`config.mk`:
```
export PLATFORM = ihp-sg13g2
export DESIGN_NAME = melody_sequencer_flat
export DESIGN_NICKNAME = d
export VERILOG_FILES = /design/src/rtl/music_pkg.sv /design/src/rtl/melody_sequencer_if.sv /design/src/rtl/beat_tick_gen.sv /design/src/rtl/melody_sequencer.sv /design/src/flat_wrapper.sv
export SDC_FILE = /design/constraint.sdc
export NUM_CORES = 1
export LEC_CHECK = 0
export BUFFER_PORTS_ARGS = -buffer_cell sg13g2_buf_4
export CORE_MARGIN = 18
export CORE_UTILIZATION = 51
export DETAILED_ROUTE_END_ITERATION = 10
export GPL_ROUTABILITY_DRIVEN = 0
export PLACE_DENSITY_LB_ADDON = 0.05
export SLEW_MARGIN = 20
export SYNTH_ARGS = -nofsm -noshare
export SYNTH_HDL_FRONTEND = slang
export SYNTH_HIERARCHICAL = 1
export SYNTH_SLANG_ARGS = --single-unit
```
`constraint.sdc`:
```
create_clock -name clk -period 1.95 [get_ports clk]
set_input_delay 0.195 -clock clk [delete_from_list [all_inputs] [get_ports clk]]
set_output_delay 0.195 -clock clk [all_outputs]
set_load 0.03 [all_outputs]
```
`src/rtl/music_pkg.sv`:
```
// Shared definitions for the melody sequencer: note codes, ROM word layout and FSM state encoding.
package music_pkg;

    localparam int CODE_W = 4;
    localparam int DUR_W  = 3;
    localparam int IDX_W  = 5;
    localparam int ROM_W  = CODE_W + DUR_W;

    // ROM word layout {code, dur}
    localparam int CODE_HI = ROM_W - 1;
    localparam int CODE_LO = DUR_W;
    localparam int DUR_HI  = DUR_W - 1;
    localparam int DUR_LO  = 0;

    localparam logic [CODE_W-1:0] NOTE_REST = 4'd0;
    localparam logic [CODE_W-1:0] NOTE_C4   = 4'd1;
    localparam logic [CODE_W-1:0] NOTE_D4   = 4'd2;
    localparam logic [CODE_W-1:0] NOTE_E4   = 4'd3;
    localparam logic [CODE_W-1:0] NOTE_F4   = 4'd4;
    localparam logic [CODE_W-1:0] NOTE_G4   = 4'd5;
    localparam logic [CODE_W-1:0] NOTE_A4   = 4'd6;
    localparam logic [CODE_W-1:0] NOTE_AS4  = 4'd7;
    localparam logic [CODE_W-1:0] NOTE_C5   = 4'd8;

    typedef logic [ROM_W-1:0] rom_word_t;

    typedef enum logic [2:0] {
        ST_IDLE   = 3'd0,
        ST_LOAD   = 3'd1,
        ST_SOUND  = 3'd2,
        ST_GAP    = 3'd3,
        ST_FINISH = 3'd4
    } seq_state_t;

    function automatic rom_word_t rom_entry(input logic [CODE_W-1:0] code,
                                            input logic [DUR_W-1:0] dur);
        return {code, dur};
    endfunction

    function automatic logic [CODE_W-1:0] word_code(input rom_word_t w);
        return w[CODE_HI:CODE_LO];
    endfunction

    function automatic logic [DUR_W-1:0] word_dur(input rom_word_t w);
        return w[DUR_HI:DUR_LO];
    endfunction

endpackage

```
`src/rtl/melody_sequencer_if.sv`:
```
// Control and note-output bundle between the sequencer and its controller / tone stage.
interface melody_sequencer_if;
    import music_pkg::*;

    logic               play;
    logic               stop;
    logic [CODE_W-1:0]  note_code;
    logic               note_valid;
    logic [IDX_W-1:0]   note_idx;
    logic               busy;
    logic               done;

    modport master (
        output play,
        output stop,
        input  note_code,
        input  note_valid,
        input  note_idx,
        input  busy,
        input  done
    );

    modport slave (
        input  play,
        input  stop,
        output note_code,
        output note_valid,
        output note_idx,
        output busy,
        output done
    );

endinterface

```
`src/rtl/beat_tick_gen.sv`:
```
// Beat tick generator: down-counter that pulses tick once every TICK_DIV cycles after clr drops.
module beat_tick_gen #(
    parameter int TICK_DIV = 750000
) (
    input  logic clk,
    input  logic rst_n,
    input  logic clr,
    output logic tick
);

    localparam int CW = (TICK_DIV > 1) ? $clog2(TICK_DIV) : 1;
    localparam logic [CW-1:0] RELOAD = CW'(TICK_DIV - 1);

    logic [CW-1:0] cnt;

    always_ff @(posedge clk) begin
        if (!rst_n) begin
            cnt <= RELOAD;
        end else if (clr || cnt == '0) begin
            cnt <= RELOAD;
        end else begin
            cnt <= cnt - CW'(1);
        end
    end

    // Terminal count; the reload on tick keeps consecutive beats exactly TICK_DIV apart
    assign tick = (cnt == '0) && !clr;

endmodule

```
`src/rtl/melody_sequencer.sv`:
```
// Melody sequencer: walks the melody ROM and presents one note code per entry, with timed gaps.
//
// state  | meaning
// IDLE   | silent, waiting for play
// LOAD   | one silent cycle, latch ROM word for note_idx
// SOUND  | note_code driven for (dur+1) beat ticks
// GAP    | silent articulation for GAP_TICKS beat ticks
// FINISH | one cycle after the last entry of a non-looping song
module melody_sequencer
    import music_pkg::*;
#(
    parameter int TICK_DIV  = 750000,
    parameter int SONG_LEN  = 25,
    parameter int GAP_TICKS = 1,
    parameter int LOOP      = 0
) (
    input  logic               clk,
    input  logic               rst_n,
    melody_sequencer_if.slave  bus
);

    localparam logic [IDX_W-1:0] LAST_IDX = IDX_W'(SONG_LEN - 1);
    localparam logic [DUR_W-1:0] GAP_LAST = DUR_W'((GAP_TICKS > 0) ? GAP_TICKS - 1 : 0);
    localparam bit               HAS_GAP  = (GAP_TICKS > 0);
    localparam bit               DO_LOOP  = (LOOP != 0);

    seq_state_t        state;
    seq_state_t        adv_state;
    rom_word_t         rom_word;
    rom_word_t         rom_rd;
    logic [DUR_W-1:0]  tick_cnt;
    logic [IDX_W-1:0]  adv_idx;
    logic [CODE_W-1:0] note_code_q;
    logic              note_valid_q;
    logic [IDX_W-1:0]  note_idx_q;
    logic              busy_q;
    logic              done_q;
    logic              tick;
    logic              tick_clr;

    function automatic rom_word_t rom_lookup(input logic [IDX_W-1:0] idx);
        rom_word_t w;
        case (idx)
            5'd0:    w = rom_entry(NOTE_C4,  3'd0);
            5'd1:    w = rom_entry(NOTE_C4,  3'd0);
            5'd2:    w = rom_entry(NOTE_D4,  3'd0);
            5'd3:    w = rom_entry(NOTE_C4,  3'd0);
            5'd4:    w = rom_entry(NOTE_F4,  3'd0);
            5'd5:    w = rom_entry(NOTE_E4,  3'd1);
            5'd6:    w = rom_entry(NOTE_C4,  3'd0);
            5'd7:    w = rom_entry(NOTE_C4,  3'd0);
            5'd8:    w = rom_entry(NOTE_D4,  3'd0);
            5'd9:    w = rom_entry(NOTE_C4,  3'd0);
            5'd10:   w = rom_entry(NOTE_G4,  3'd0);
            5'd11:   w = rom_entry(NOTE_F4,  3'd1);
            5'd12:   w = rom_entry(NOTE_C4,  3'd0);
            5'd13:   w = rom_entry(NOTE_C4,  3'd0);
            5'd14:   w = rom_entry(NOTE_C5,  3'd0);
            5'd15:   w = rom_entry(NOTE_A4,  3'd0);
            5'd16:   w = rom_entry(NOTE_F4,  3'd0);
            5'd17:   w = rom_entry(NOTE_E4,  3'd0);
            5'd18:   w = rom_entry(NOTE_D4,  3'd1);
            5'd19:   w = rom_entry(NOTE_AS4, 3'd0);
            5'd20:   w = rom_entry(NOTE_AS4, 3'd0);
            5'd21:   w = rom_entry(NOTE_A4,  3'd0);
            5'd22:   w = rom_entry(NOTE_F4,  3'd0);
            5'd23:   w = rom_entry(NOTE_G4,  3'd0);
            5'd24:   w = rom_entry(NOTE_F4,  3'd3);
            default: w = rom_entry(NOTE_REST, 3'd0);
        endcase
        return w;
    endfunction

    // Beat timer only runs while a note or gap is being timed
    assign tick_clr = (state != ST_SOUND) && (state != ST_GAP);

    beat_tick_gen #(
        .TICK_DIV (TICK_DIV)
    ) u_beat_tick_gen (
        .clk   (clk),
        .rst_n (rst_n),
        .clr   (tick_clr),
        .tick  (tick)
    );

    always_comb begin
        rom_rd    = rom_lookup(note_idx_q);
        adv_idx   = note_idx_q;
        adv_state = ST_FINISH;
        if (note_idx_q < LAST_IDX) begin
            adv_idx   = note_idx_q + IDX_W'(1);
            adv_state = ST_LOAD;
        end else if (DO_LOOP) begin
            adv_idx   = '0;
            adv_state = ST_LOAD;
        end
    end

    always_ff @(posedge clk) begin
        if (!rst_n) begin
            state        <= ST_IDLE;
            rom_word     <= '0;
            tick_cnt     <= '0;
            note_code_q  <= NOTE_REST;
            note_valid_q <= 1'b0;
            note_idx_q   <= '0;
            busy_q       <= 1'b0;
            done_q       <= 1'b0;
        end else begin
            done_q <= 1'b0;
            if (state != ST_IDLE && bus.stop) begin
                state        <= ST_IDLE;
                note_code_q  <= NOTE_REST;
                note_valid_q <= 1'b0;
                busy_q       <= 1'b0;
            end else begin
                case (state)
                    ST_IDLE: begin
                        if (bus.play && !bus.stop) begin
                            state      <= ST_LOAD;
                            note_idx_q <= '0;
                            busy_q     <= 1'b1;
                        end
                    end
                    ST_LOAD: begin
                        rom_word     <= rom_rd;
                        note_code_q  <= word_code(rom_rd);
                        note_valid_q <= 1'b1;
                        tick_cnt     <= '0;
                        state        <= ST_SOUND;
                    end
                    ST_SOUND: begin
                        if (tick) begin
                            if (tick_cnt == word_dur(rom_word)) begin
                                note_code_q  <= NOTE_REST;
                                note_valid_q <= 1'b0;
                                tick_cnt     <= '0;
                                if (HAS_GAP) begin
                                    state <= ST_GAP;
                                end else begin
                                    state      <= adv_state;
                                    note_idx_q <= adv_idx;
                                end
                            end else begin
                                tick_cnt <= tick_cnt + DUR_W'(1);
                            end
                        end
                    end
                    ST_GAP: begin
                        if (tick) begin
                            if (tick_cnt == GAP_LAST) begin
                                tick_cnt   <= '0;
                                state      <= adv_state;
                                note_idx_q <= adv_idx;
                            end else begin
                                tick_cnt <= tick_cnt + DUR_W'(1);
                            end
                        end
                    end
                    ST_FINISH: begin
                        // done is issued on the FINISH exit so a stop sampled in FINISH cancels it
                        state  <= ST_IDLE;
                        busy_q <= 1'b0;
                        done_q <= 1'b1;
                    end
                    default: begin
                        state        <= ST_IDLE;
                        note_code_q  <= NOTE_REST;
                        note_valid_q <= 1'b0;
                        busy_q       <= 1'b0;
                    end
                endcase
            end
        end
    end

    assign bus.note_code  = note_code_q;
    assign bus.note_valid = note_valid_q;
    assign bus.note_idx   = note_idx_q;
    assign bus.busy       = busy_q;
    assign bus.done       = done_q;

endmodule

```
`src/flat_wrapper.sv`:
```
// flat-port wrapper written by rule: the top's interface ports become plain ports
module melody_sequencer_flat import music_pkg::*;
#(
    parameter int TICK_DIV  = 750000,
    parameter int SONG_LEN  = 25,
    parameter int GAP_TICKS = 1,
    parameter int LOOP      = 0
)
  (clk, rst_n, bus_play, bus_stop, bus_note_code, bus_note_valid, bus_note_idx, bus_busy, bus_done);
  melody_sequencer_if bus_i ();
  input  logic clk;
  input  logic rst_n;
  input wire logic [$bits(bus_i.play)-1:0] bus_play;
  input wire logic [$bits(bus_i.stop)-1:0] bus_stop;
  output wire logic [$bits(bus_i.note_code)-1:0] bus_note_code;
  output wire logic [$bits(bus_i.note_valid)-1:0] bus_note_valid;
  output wire logic [$bits(bus_i.note_idx)-1:0] bus_note_idx;
  output wire logic [$bits(bus_i.busy)-1:0] bus_busy;
  output wire logic [$bits(bus_i.done)-1:0] bus_done;
  assign bus_i.play = bus_play;
  assign bus_i.stop = bus_stop;
  assign bus_note_code = bus_i.note_code;
  assign bus_note_valid = bus_i.note_valid;
  assign bus_note_idx = bus_i.note_idx;
  assign bus_busy = bus_i.busy;
  assign bus_done = bus_i.done;
  melody_sequencer #(.TICK_DIV(TICK_DIV), .SONG_LEN(SONG_LEN), .GAP_TICKS(GAP_TICKS), .LOOP(LOOP)) u_core (.clk(clk), .rst_n(rst_n), .bus(bus_i));
endmodule
```
==> summary.md, run 1 <==
## Run
* 0 — max-cap violations

## STA
* 0.134 ns — Worst Hold Margin
* -0.0200 ns — slack of the critical path
* 1 — number of setup violations in the final report
* true — setup repair after global routing missed its margin
* -0.0200 ns — setup tns final
* 86.9% — slew margin rel.
* 0.00778 ns — clock skew after layout
* 0 — number of pins exceeding their max-slew limit in the final report
* 101% — final clock period utilization by the worst path
* 508 MHz — timing-limited maximum frequency
* 0 — Final Hold Vio Count
* 0.329 ns — Least-Margin Pin Slew
* 1.97 ns — Period minus WS final
* 0 — pins over their fanout limit

## Clocking
* built — TritonCTS clock tree
* 46 — number of clock sinks
* 3 — depth of the CTS H-tree
* 2 — maximum root-to-sink buffer count
* 0.23 ns — worst-skew pair later-pin latency
* 0.05 ns — clock-pin slew of the registers on the worst-case setup and hold paths
* 9 — total CTS buffers
* buf_4 — CTS Root Buffer Type

## Floorplan
* 25 — number of rows created at floorplan
* 16 — number of I/O pins
* 52.8% — starting utilization of the core area
* 134 µm — vertical die dimension
* 0 — tap cell count
* 134 µm — die width
* 17900 µm² — die area
* 9210 µm² — core area

## Logic synthesis
* 34 — synth unique cells
* 4870 µm² — Cell Area, Synth
* 46.3% — area share of the largest cell type after synthesis
* 46 — synthesis-stage register bit count
* 46.3% — fraction of the yosys area taken by sequential cells
* dfrbpq_1 — cell type contributing the most total cell area after synthesis
* dfrbpq_1 (46%), o21ai_1 (4.3%), nor2_1 (3.9%) — ranking of synthesized cells by area
* 314 — Cells after Synth
* 15.5 µm² — Syn Area/Cell
* 5 — warning count from the yosys run

## Critical path
* or4_1 -> or4_1 -> nor4_2 -> nand2b_1 -> buf_1 -> buf_1 -> nor4_1 -> a22oi_1 -> a21o_2 -> or4_1 -> o21ai_1 -> a21o_1 — critical-path cell list
* flop to flop — start-to-end type of the worst setup path
* or4_1 — most frequent cell on the critical path
* flop — element type at the critical path start
* u_core/u_beat_tick_gen/cnt[10]$_SDFF_PP0_ — start point of the critical path
* 7 — peak fanout along the critical path
* -0.02 ns — r2r setup slk
* 2.08 ns — arrival time of data at the critical path endpoint
* 2.06 ns — Worst EP required
* flop — Worst Setup End Kind
* u_core/u_beat_tick_gen/cnt[10]$_SDFF_PP0_ — worst r2r src
* 12 — worst reg2reg path depth
* u_core/rom_rd[4]$_DFF_P_ — r2r endpoint
* 0.24 ns — Critical Path Max Stage Delay
* u_core/rom_rd[4]$_DFF_P_ — Worst Setup EP
* or4_1 — cell type of the slowest stage on the worst timing path

## Final layout
* 0 — final antenna diode count
* 419 — number of nets at the end of the flow
* 20.0% — synth-to-layout area growth
* 2260 µm² — register area
* 5840 µm² — Final Instance Area
* 2370 µm² — area of the multi-input gates
* 11.2% — proportion of layout cells with a drive suffix above 1
* 505 — layout filler cell count
* 63.4% — end-of-flow core utilization

## Power and ir drop
* 349 nW/µm² — power per standard cell area
* 21.3% — switching fraction of total power
* 0.00282 V — Peak supply drop
* 0.436 mW — power spent charging and discharging nets
* 15.2% — fraction of power consumed by combinational cells
* 2.04 mW — total design power
* 231 nW — Lkg Pwr
* 64.3% — fraction of power consumed by sequential logic
* 20.6% — share of power burned in the clock network
* 1.60 mW — Int Pwr

## Outcome
* finished with violations — result of the run
* negative setup slack — failing checks

## Place
* 5550 µm² — Placed Area
* 15 — PortBufs
* 6560 µm — DP HPWL

## GRT
* 2347 — number of global-route vias before repair
* 0 — grt total ovfl
* 13900 µm — first-pass GRT wire length
* 0 — antenna violations before repair
* 9 — pin count of the biggest net entering global routing
* 6.84% — Total GRT Usage

## Detailed routing
* 8580 µm — total detailed-routing wirelength
* 2458 — detailed-route via count
* 5.85 — mean number of vias per cell
* 199 — violation count after the first detailed-route iteration
* 4 — number of iterations in the first detailed-routing pass
* 0 — antenna violation net count after detailed routing
* 20.4 µm — Wirelength per Cell
* 0 — total DRC errors in the routed layout

## Worst hold path
* 2 — cell depth of the worst hold path
* input port to flop — type of the worst min-delay path

how the worst min path moves through the flow:
| stage | from | to | slack, ns |
|---|---|---|---|
| after floorplan | u_core/u_beat_tick_gen/cnt[0]$_SDFF_PP1_ | u_core/u_beat_tick_gen/cnt[0]$_SDFF_PP1_ | 0.27 |
| after global placement | u_core/rom_rd[3]$_DFF_P_ | u_core/bus.note_code[0]$_SDFFE_PP0P_ | 0.29 |
| after detailed placement | u_core/rom_rd[5]$_DFF_P_ | u_core/bus.note_code[2]$_SDFFE_PP0P_ | 0.30 |
| after CTS | rst_n | u_core/rom_word[1]$_SDFFE_PN0P_ | 0.12 |
| after global routing | rst_n | u_core/rom_word[1]$_SDFFE_PN0P_ | 0.12 |
| final | rst_n | u_core/rom_word[1]$_SDFFE_PN0P_ | 0.13 |
critical path: cells and delay by family, from the launching register on:
kind	cells	cell delay, ns
and+or+nand+nor	6	1.06
AOI/OAI and AO/OA	4	0.45
DFF	1	0.18
buffers and inverters	2	0.16
cells in the final DEF, fill, tap and decap left out, types with 3 or more instances in the layout:
cell type / n
tiehi: 46
dfrbpq_1: 45
buf_1: 40
buf_4: 26
nor2_1: 24
o21ai_1: 23
nand2_1: 22
a21oi_1: 19
nand3_1: 18
inv_1: 17
and2_1: 15
nor3_1: 15
a22oi_1: 11
nand2b_1: 10
nor4_1: 9
or2_1: 8
or4_1: 8
nand4_1: 6
a21o_1: 6
nand3b_1: 5
or3_1: 5
a221oi_1: 5
mux2_1: 5
nor2b_1: 4
xor2_1: 4
buf_2: 4
nor2_2: 3
synthesized netlist by cell type:
cell / n
nor2b_1: 5
or3_1: 5
and2_1: 15
mux2_1: 5
nand3b_1: 5
and3_1: 1
nor3_1: 15
nand2b_1: 10
or3_2: 2
buf_8: 1
nand4_1: 6
a21oi_2: 1
dfrbpq_1: 46
or2_1: 8
a221oi_1: 5
a22oi_1: 11
buf_4: 6
inv_2: 1
nor2_2: 1
tiehi: 2
nand3_1: 18
a21o_1: 7
buf_1: 5
a21oi_1: 19
xor2_1: 4
or4_1: 8
nand2_1: 22
inv_1: 16
nand2_2: 1
inv_8: 1
xnor2_1: 2
nor2_1: 26
nor4_1: 11
o21ai_1: 23
logic make-up after synthesis:
group	share of synthesized area, %
other cells	0.298
flops	46.3
compound gates	13.9
simple gates	30.5
buf+inv	5.33
xor+xnor	1.79
mux	1.86
registers in the layout (all words and copies together), names as in the netlist, 2 cells and up:
name,cells
u_core/tick_cnt,3
u_core/bus.note_idx,5
u_core/rom_word,2
u_core/state,3
u_core/u_beat_tick_gen/cnt,20
u_core/bus.note_code,4
u_core/rom_rd,6
final cells by class:
type	count	area share (%)
flip-flops and latches	46	38.6
tie cells	46	5.72
repair buffers	58	10.0
clock inverters	2	0.186
multi-input cells	236	40.6
inverters	18	1.96
clock buffers	14	2.86
metal layers:
layer | GRT usage, % | vias to the layer above | wire, µm | part of all wire (%)
Metal1 | - | 1316 | - | -
Metal3 | 9.61 | 81 | 3270 | 38
Metal2 | 18.9 | 1057 | 4880 | 57
Metal5 | 0 | - | 19 | 0.22
Metal4 | 0 | 4 | 414 | 4.8
through the flow:
step | setup slack [ns] | std cells
final | -0.0200 | 420
after global placement | 0.00685 | 398
after CTS | -0.0158 | 416
after global routing | -0.242 | 420
after floorplan | -0.0888 | 358
after detailed placement | -0.0225 | 398
repair_timing:
| action | CTS | global route |
|---|---|---|
| setup buffers | 2 | 4 |
| hold buffers | 0 | 0 |
| resized for setup | 1 | 10 |
| endpoints found under the setup margin | 3 | 7 |
| endpoints found under the hold margin | 0 | 0 |
| pin swaps | 0 | 8 |
power by group through the flow:
stage | sequential (mW) | clock (mW) | combinational, mW
final | 1.31 | 0.420 | 0.309
after global routing | 1.31 | 0.474 | 0.343
after CTS | 1.31 | 0.438 | 0.307
after detailed placement | 1.33 | 0 | 0.306
after global placement | 1.33 | 0 | 0.307
after floorplan | 1.34 | 0 | 0.197
Note: power is estimated with default switching activity, not from simulation.
==> inputs of run 2 (changes only) <==
Settings changed: REMOVE_ABC_BUFFERS set to 1.
==> summary.md, run 2 (synthesis gave the netlist of run 1 again) <==
## Critical path
* flop — element type at the critical path start, unchanged
* or4_1 -> or4_1 -> nor4_2 -> nand2b_1 -> or3_1 -> buf_1 -> a221oi_1 -> nor2_2 -> nand2_2 -> inv_4 -> or4_1 -> o21ai_1 -> a21o_1 — critical-path cell list, was or4_1 -> or4_1 -> nor4_2 -> nand2b_1 -> buf_1 -> buf_1 -> nor4_1 -> a22oi_1 -> a21o_2 -> or4_1 -> o21ai_1 -> a21o_1
* 13 — number of gates on the worst path with buffers counted, was 12
* simple AND/OR/NAND/NOR gates — critical path's top delay family, unchanged
* or4_1 — most frequent cell on the critical path, unchanged
* 2.07 ns — Worst EP required, was 2.06 ns
* -0.05 ns — r2r setup slk, was -0.02 ns
* u_core/rom_rd[4]$_DFF_P_ — r2r endpoint, unchanged
* or4_1 — cell type of the slowest stage on the worst timing path, unchanged
* flop — Worst Setup End Kind, unchanged
* flop to flop — start-to-end type of the worst setup path, unchanged
* 13 — worst reg2reg path depth, was 12
* 0.24 ns — Critical Path Max Stage Delay, about the same
* u_core/rom_rd[4]$_DFF_P_ — Worst Setup EP, unchanged
* u_core/u_beat_tick_gen/cnt[1]$_SDFF_PP1_ — start point of the critical path, was u_core/u_beat_tick_gen/cnt[10]$_SDFF_PP0_
* u_core/u_beat_tick_gen/cnt[1]$_SDFF_PP1_ — worst r2r src, was u_core/u_beat_tick_gen/cnt[10]$_SDFF_PP0_
* 2.12 ns — arrival time of data at the critical path endpoint, was 2.08 ns
* 4 — peak fanout along the critical path, was 7
* 2 — Buffers & Inverters on Critical Path, unchanged

## STA
* 0 — Final Hold Vio Count, unchanged
* -0.0473 ns — slack of the critical path, was -0.0200 ns
* 2.00 ns — Period minus WS final, was 1.97 ns
* 0 — number of pins exceeding their max-slew limit in the final report, unchanged
* 86.2% — slew margin rel., was 86.9%
* 0.345 ns — Least-Margin Pin Slew, was 0.329 ns
* true — setup repair after global routing missed its margin, unchanged
* 102% — final clock period utilization by the worst path, was 101%
* 5 — number of setup violations in the final report, was 1
* 0.00910 ns — clock skew after layout, was 0.00778 ns
* 0 — pins over their fanout limit, unchanged
* 501 MHz — timing-limited maximum frequency, was 508 MHz

## GRT
* 7.15% — Total GRT Usage, was 6.84%
* 0 — grt total ovfl, unchanged
* 0 — antenna violations before repair, unchanged
* 2548 — number of global-route vias before repair, was 2347
* 14600 µm — first-pass GRT wire length, was 13900 µm
* 9 — pin count of the biggest net entering global routing, unchanged

## Clocking
* 2 — maximum root-to-sink buffer count, unchanged
* buf_4 — CTS Root Buffer Type, unchanged
* 0.05 ns — clock-pin slew of the registers on the worst-case setup and hold paths, about the same
* 9 — total CTS buffers, unchanged
* 46 — number of clock sinks, unchanged
* 3 — depth of the CTS H-tree, unchanged
* built — TritonCTS clock tree, unchanged
* 0.23 ns — worst-skew pair later-pin latency, about the same

## Final layout
* u_core/u_beat_tick_gen/cnt — Biggest register, unchanged
* 6050 µm² — Final Instance Area, was 5840 µm²
* buf_1 — most common library cell in the layout ignoring fill and taps, was tiehi
* buf_1 (60), dfrbpq_1 (46), tiehi (46), buf_4 (26), nor2_1 (24) — top library cells by usage in the layout, fill and taps aside, was tiehi (46), dfrbpq_1 (45), buf_1 (40), buf_4 (26), nor2_1 (24)
* 0 — final antenna diode count, unchanged
* 65.7% — end-of-flow core utilization, was 63.4%
* 20 — Largest register FFs, unchanged
* 24.2% — synth-to-layout area growth, was 20.0%
* 447 — number of nets at the end of the flow, was 419
* 12.0% — proportion of layout cells with a drive suffix above 1, was 11.2%

## Power and ir drop
* 1.58 mW — Int Pwr, was 1.60 mW
* 2.01 mW — total design power, was 2.04 mW
* 19.0% — share of power burned in the clock network, was 20.6%
* 333 nW/µm² — power per standard cell area, was 349 nW/µm²
* 16.1% — fraction of power consumed by combinational cells, was 15.2%
* 21.4% — switching fraction of total power, was 21.3%
* 65.0% — fraction of power consumed by sequential logic, was 64.3%
* 224 nW — Lkg Pwr, was 231 nW
* 0.00339 V — Peak supply drop, was 0.00282 V
* 0.430 mW — power spent charging and discharging nets, was 0.436 mW

## Place
* 7070 µm — DP HPWL, was 6560 µm
* -0.0693 ns — Post-Place Worst Slack, was -0.0225 ns
* 15 — PortBufs, unchanged
* 5720 µm² — Placed Area, was 5550 µm²

## Detailed routing
* 9260 µm — total detailed-routing wirelength, was 8580 µm
* 2603 — detailed-route via count, was 2458
* 5.88 — mean number of vias per cell, was 5.85
* 101 — violation count after the first detailed-route iteration, was 199
* 4670 µm — Metal2 layer wirelength in the final routing, was 4880 µm
* 0 — antenna violation net count after detailed routing, unchanged
* 4210 µm — Routed Metal3 length, was 3270 µm
* 4 — number of iterations in the first detailed-routing pass, unchanged
* 20.9 µm — Wirelength per Cell, was 20.4 µm
* 0 — total DRC errors in the routed layout, unchanged
* 317 µm — detailed-routed wire length on Metal4, was 414 µm

## Outcome
* negative setup slack — failing checks, unchanged
* finished with violations — result of the run, unchanged

## Floorplan
* 16 — number of I/O pins, unchanged
* 0 — tap cell count, unchanged
* 134 µm — vertical die dimension, unchanged
* 134 µm — die width, unchanged
* 52.8% — starting utilization of the core area, unchanged
* 9210 µm² — core area, unchanged
* 17900 µm² — die area, unchanged
* 25 — number of rows created at floorplan, unchanged

## Worst hold path
* input port to flop — type of the worst min-delay path, unchanged

## Run
* 0 — max-cap violations, unchanged

-- run 2: routing by layer --
layer	vias to the layer above	share of wire [%]	global-route usage, %
Metal4	6	3.4	0
Metal1	1363	-	-
Metal5	-	0.64	0
Metal2	1169	50	17.0
Metal3	65	45	12.1
-- run 2: per-stage QoR --
step | hold slack [ns] | std cells | setup TNS [ns]
floorplan | 0.282 | 346 | -2.09
global placement | 0.288 | 422 | -0.0508
detailed placement | 0.295 | 422 | -0.261
CTS | 0.147 | 436 | 0
global route | 0.137 | 443 | -1.07
finish | 0.153 | 443 | -0.146
-- run 2: worst min path at each step --
stage / endpoint / slack [ns] / depth (start not counted) / startpoint
2_1_floorplan: u_core/rom_word[0]$_SDFFE_PN0P_ / 0.28 / 1 / rst_n
3_3_place_gp: u_core/bus.note_code[3]$_SDFFE_PP0P_ / 0.29 / 2 / u_core/rom_rd[6]$_SDFF_PP0_
3_5_place_dp: u_core/bus.note_code[3]$_SDFFE_PP0P_ / 0.29 / 2 / u_core/rom_rd[6]$_SDFF_PP0_
4_1_cts: u_core/rom_word[1]$_SDFFE_PN0P_ / 0.15 / 2 / rst_n
5_1_grt: u_core/rom_word[0]$_SDFFE_PN0P_ / 0.14 / 2 / rst_n
6_report: u_core/rom_word[1]$_SDFFE_PN0P_ / 0.15 / 2 / rst_n
-- run 2: final cells by class --
type                       instances  area, µm²
fill                             483       3160
multi-input combinational        236       2400
sequential                        46       2250
timing repair buffer              86        793
tie                               46        334
clock buffer                       9        131
inverter                          18        120
clock inverter                     2       10.9
-- run 2: power groups by stage --
| stage | logic [mW] | clock network, mW | registers (mW) |
|---|---|---|---|
| floorplan | 0.190 | 0 | 1.34 |
| global placement | 0.314 | 0 | 1.32 |
| detailed placement | 0.316 | 0 | 1.32 |
| CTS | 0.318 | 0.394 | 1.31 |
| global route | 0.358 | 0.424 | 1.31 |
| finish | 0.323 | 0.381 | 1.31 |
-- run 2: worst register-to-register path, stage delays in order (launching register included) --
cell and delay [ns]:
dfrbpq_1 0.19, or4_1 0.22, or4_1 0.24, nor4_2 0.12
nand2b_1 0.10, or3_1 0.18, buf_1 0.09, a221oi_1 0.22
nor2_2 0.08, nand2_2 0.09, inv_4 0.04, or4_1 0.20
o21ai_1 0.05, a21o_1 0.08
-- run 2: what timing repair did --
| item | CTS | global route |
|---|---|---|
| hold buffers | 0 | 0 |
| resized for setup | 1 | 18 |
| endpoints found under the hold margin | 0 | 0 |
| setup endpoints to repair | 6 | 7 |
| pin swaps | 3 | 7 |
| setup buffers | 3 | 8 |
==> inputs of run 3 (changes only) <==
Settings changed: CORE_UTILIZATION 51 to 55.
==> summary.md, run 3 (synthesis gave the netlist of run 1 again) <==
## Detailed routing
* 2558 — detailed-route via count, was 2603
* 0 — total DRC errors in the routed layout, unchanged
* 116 — violation count after the first detailed-route iteration, was 101
* 4 — number of iterations in the first detailed-routing pass, unchanged
* 5.98 — mean number of vias per cell, was 5.88
* 0 — antenna violation net count after detailed routing, unchanged
* 8860 µm — total detailed-routing wirelength, was 9260 µm
* 20.7 µm — Wirelength per Cell, was 20.9 µm

## STA
* 3 — number of setup violations in the final report, was 5
* 0 — Final Hold Vio Count, unchanged
* 502 MHz — timing-limited maximum frequency, was 501 MHz
* 0.00534 ns — clock skew after layout, was 0.00910 ns
* 0 — pins over their fanout limit, unchanged
* 0.325 ns — Least-Margin Pin Slew, was 0.345 ns
* 0 — number of pins exceeding their max-slew limit in the final report, unchanged
* 102% — final clock period utilization by the worst path, about the same
* true — setup repair after global routing missed its margin, unchanged
* -0.0426 ns — slack of the critical path, was -0.0473 ns
* 87.0% — slew margin rel., was 86.2%
* 1.99 ns — Period minus WS final, was 2.00 ns

## Outcome
* negative setup slack — failing checks, unchanged
* finished with violations — result of the run, unchanged

## Final layout
* 69.2% — end-of-flow core utilization, was 65.7%
* buf_1 — most common library cell in the layout ignoring fill and taps, unchanged
* 20.7% — synth-to-layout area growth, was 24.2%
* buf_1 (47), dfrbpq_1 (46), tiehi (46), buf_4 (26), nor2_1 (25) — top library cells by usage in the layout, fill and taps aside, was buf_1 (60), dfrbpq_1 (46), tiehi (46), buf_4 (26), nor2_1 (24)
* 428 — count of non-filler cells in the finished layout, was 443
* 10.7% — proportion of layout cells with a drive suffix above 1, was 12.0%
* 435 — layout filler cell count, was 483
* 5870 µm² — Final Instance Area, was 6050 µm²
* 432 — number of nets at the end of the flow, was 447
* u_core/u_beat_tick_gen/cnt — Biggest register, unchanged
* 0 — final antenna diode count, unchanged
* 20 — Largest register FFs, unchanged

## Critical path
* 2.06 ns — Worst EP required, was 2.07 ns
* 12 — worst reg2reg path depth, was 13
* flop — Worst Setup End Kind, unchanged
* flop — element type at the critical path start, unchanged
* flop to flop — start-to-end type of the worst setup path, unchanged
* 5 — peak fanout along the critical path, was 4
* -0.04 ns — r2r setup slk, was -0.05 ns
* 2.10 ns — arrival time of data at the critical path endpoint, was 2.12 ns

## Floorplan
* 57.3% — starting utilization of the core area, was 52.8%
* 16 — number of I/O pins, unchanged
* 8490 µm² — core area, was 9210 µm²
* 0 — tap cell count, unchanged
* 16900 µm² — die area, was 17900 µm²
* 24 — number of rows created at floorplan, was 25
* 130 µm — die width, was 134 µm
* 130 µm — vertical die dimension, was 134 µm

## Worst hold path
* input port to flop — type of the worst min-delay path, unchanged
* 4 — cell depth of the worst hold path, was 2

## GRT
* 2473 — number of global-route vias before repair, was 2548
* 9 — pin count of the biggest net entering global routing, unchanged
* 0 — antenna violations before repair, unchanged
* 14300 µm — first-pass GRT wire length, was 14600 µm
* 7.36% — Total GRT Usage, was 7.15%
* 0 — grt total ovfl, unchanged

## Power and ir drop
* 341 nW/µm² — power per standard cell area, was 333 nW/µm²
* 18.7% — share of power burned in the clock network, was 19.0%
* 187 nW — Lkg Pwr, was 224 nW
* 21.1% — switching fraction of total power, was 21.4%
* 2.00 mW — total design power, was 2.01 mW
* 1.58 mW — Int Pwr, about the same
* 0.00278 V — Peak supply drop, was 0.00339 V
* 65.7% — fraction of power consumed by sequential logic, was 65.0%
* 15.7% — fraction of power consumed by combinational cells, was 16.1%
* 0.423 mW — power spent charging and discharging nets, was 0.430 mW

## Place
* 5620 µm² — Placed Area, was 5720 µm²
* 6860 µm — DP HPWL, was 7070 µm
* 15 — PortBufs, unchanged
* 409 — number of placed instances, taps included, was 422

## Clocking
* 2 — maximum root-to-sink buffer count, unchanged
* 46 — number of clock sinks, unchanged
* 9 — total CTS buffers, unchanged
* built — TritonCTS clock tree, unchanged
* 0.05 ns — clock-pin slew of the registers on the worst-case setup and hold paths, about the same
* 0.22 ns — worst-skew pair later-pin latency, was 0.23 ns
* 0 — Post-CTS Hold Fix Bufs, unchanged
* buf_4 — CTS Root Buffer Type, unchanged
* 3 — depth of the CTS H-tree, unchanged

## Run
* 0 — max-cap violations, unchanged

[run 3: power by group through the flow]
stage	sequential, mW	combinational (mW)	clock (mW)
after CTS	1.31	0.309	0.390
after floorplan	1.34	0.190	0
after detailed placement	1.33	0.307	0
after global routing	1.32	0.348	0.424
final	1.31	0.313	0.373
after global placement	1.33	0.299	0
[run 3: timing repair]
| action | in CTS | in global routing |
|---|---|---|
| pin swaps | 1 | 6 |
| endpoints found under the setup margin | 5 | 6 |
| gates cloned | 0 | 0 |
| setup buffers | 1 | 7 |
| resized for setup | 2 | 8 |
| endpoints found under the hold margin | 0 | 0 |
[run 3: worst max-delay path, stage by stage, from the launching register on]
cell and delay (ns):
dfrbpq_1 0.18, or4_1 0.21, or4_1 0.23, nor4_2 0.15, nand2b_1 0.10, or3_1 0.17, a21o_1 0.14, a221oi_1 0.16
buf_4 0.16, inv_8 0.03, or4_1 0.19, o21ai_1 0.05, a21o_1 0.09
[run 3: path summary, 6_finish.rpt]
path / startpoint / to
hold reg to reg: u_core/rom_rd[3]$_DFF_P_ / u_core/bus.note_code[0]$_SDFFE_PP0P_
setup / recovery: u_core/u_beat_tick_gen/cnt[10]$_SDFF_PP0_ / u_core/rom_rd[4]$_DFF_P_
setup reg to reg: u_core/u_beat_tick_gen/cnt[10]$_SDFF_PP0_ / u_core/rom_rd[4]$_DFF_P_
hold / removal: bus_stop / u_core/state[2]$_SDFFE_PP0P_
[run 3: layer usage]
metal / vias to the layer above / part of all wire [%] / routed length, µm / global-route usage (%)
Metal5: - / 0.54 / 48 / 0
Metal4: 4 / 4.4 / 393 / 0
Metal3: 88 / 46 / 4040 / 12.1
Metal2: 1131 / 49 / 4370 / 18.1
Metal1: 1335 / - / - / -
[run 3: through the flow]
| step | setup slack (ns) | hold slack [ns] | setup TNS (ns) |
|---|---|---|---|
| 2_1_floorplan | -0.439 | 0.282 | -2.09 |
| 3_3_place_gp | -0.0193 | 0.293 | -0.0213 |
| 3_5_place_dp | -0.0676 | 0.295 | -0.165 |
| 4_1_cts | -0.00211 | 0.190 | -0.00211 |
| 5_1_grt | -0.161 | 0.219 | -0.702 |
| 6_report | -0.0426 | 0.210 | -0.0868 |
[run 3: area by class of cell]
class | count | area [µm²] | area share [%]
clock buffer | 9 | 131 | 2.22
clock inverter | 2 | 10.9 | 0.185
inverter | 18 | 114 | 1.95
multi-input combinational | 236 | 2380 | 40.5
sequential | 46 | 2250 | 38.4
tie | 46 | 334 | 5.68
timing repair buffer | 71 | 651 | 11.1
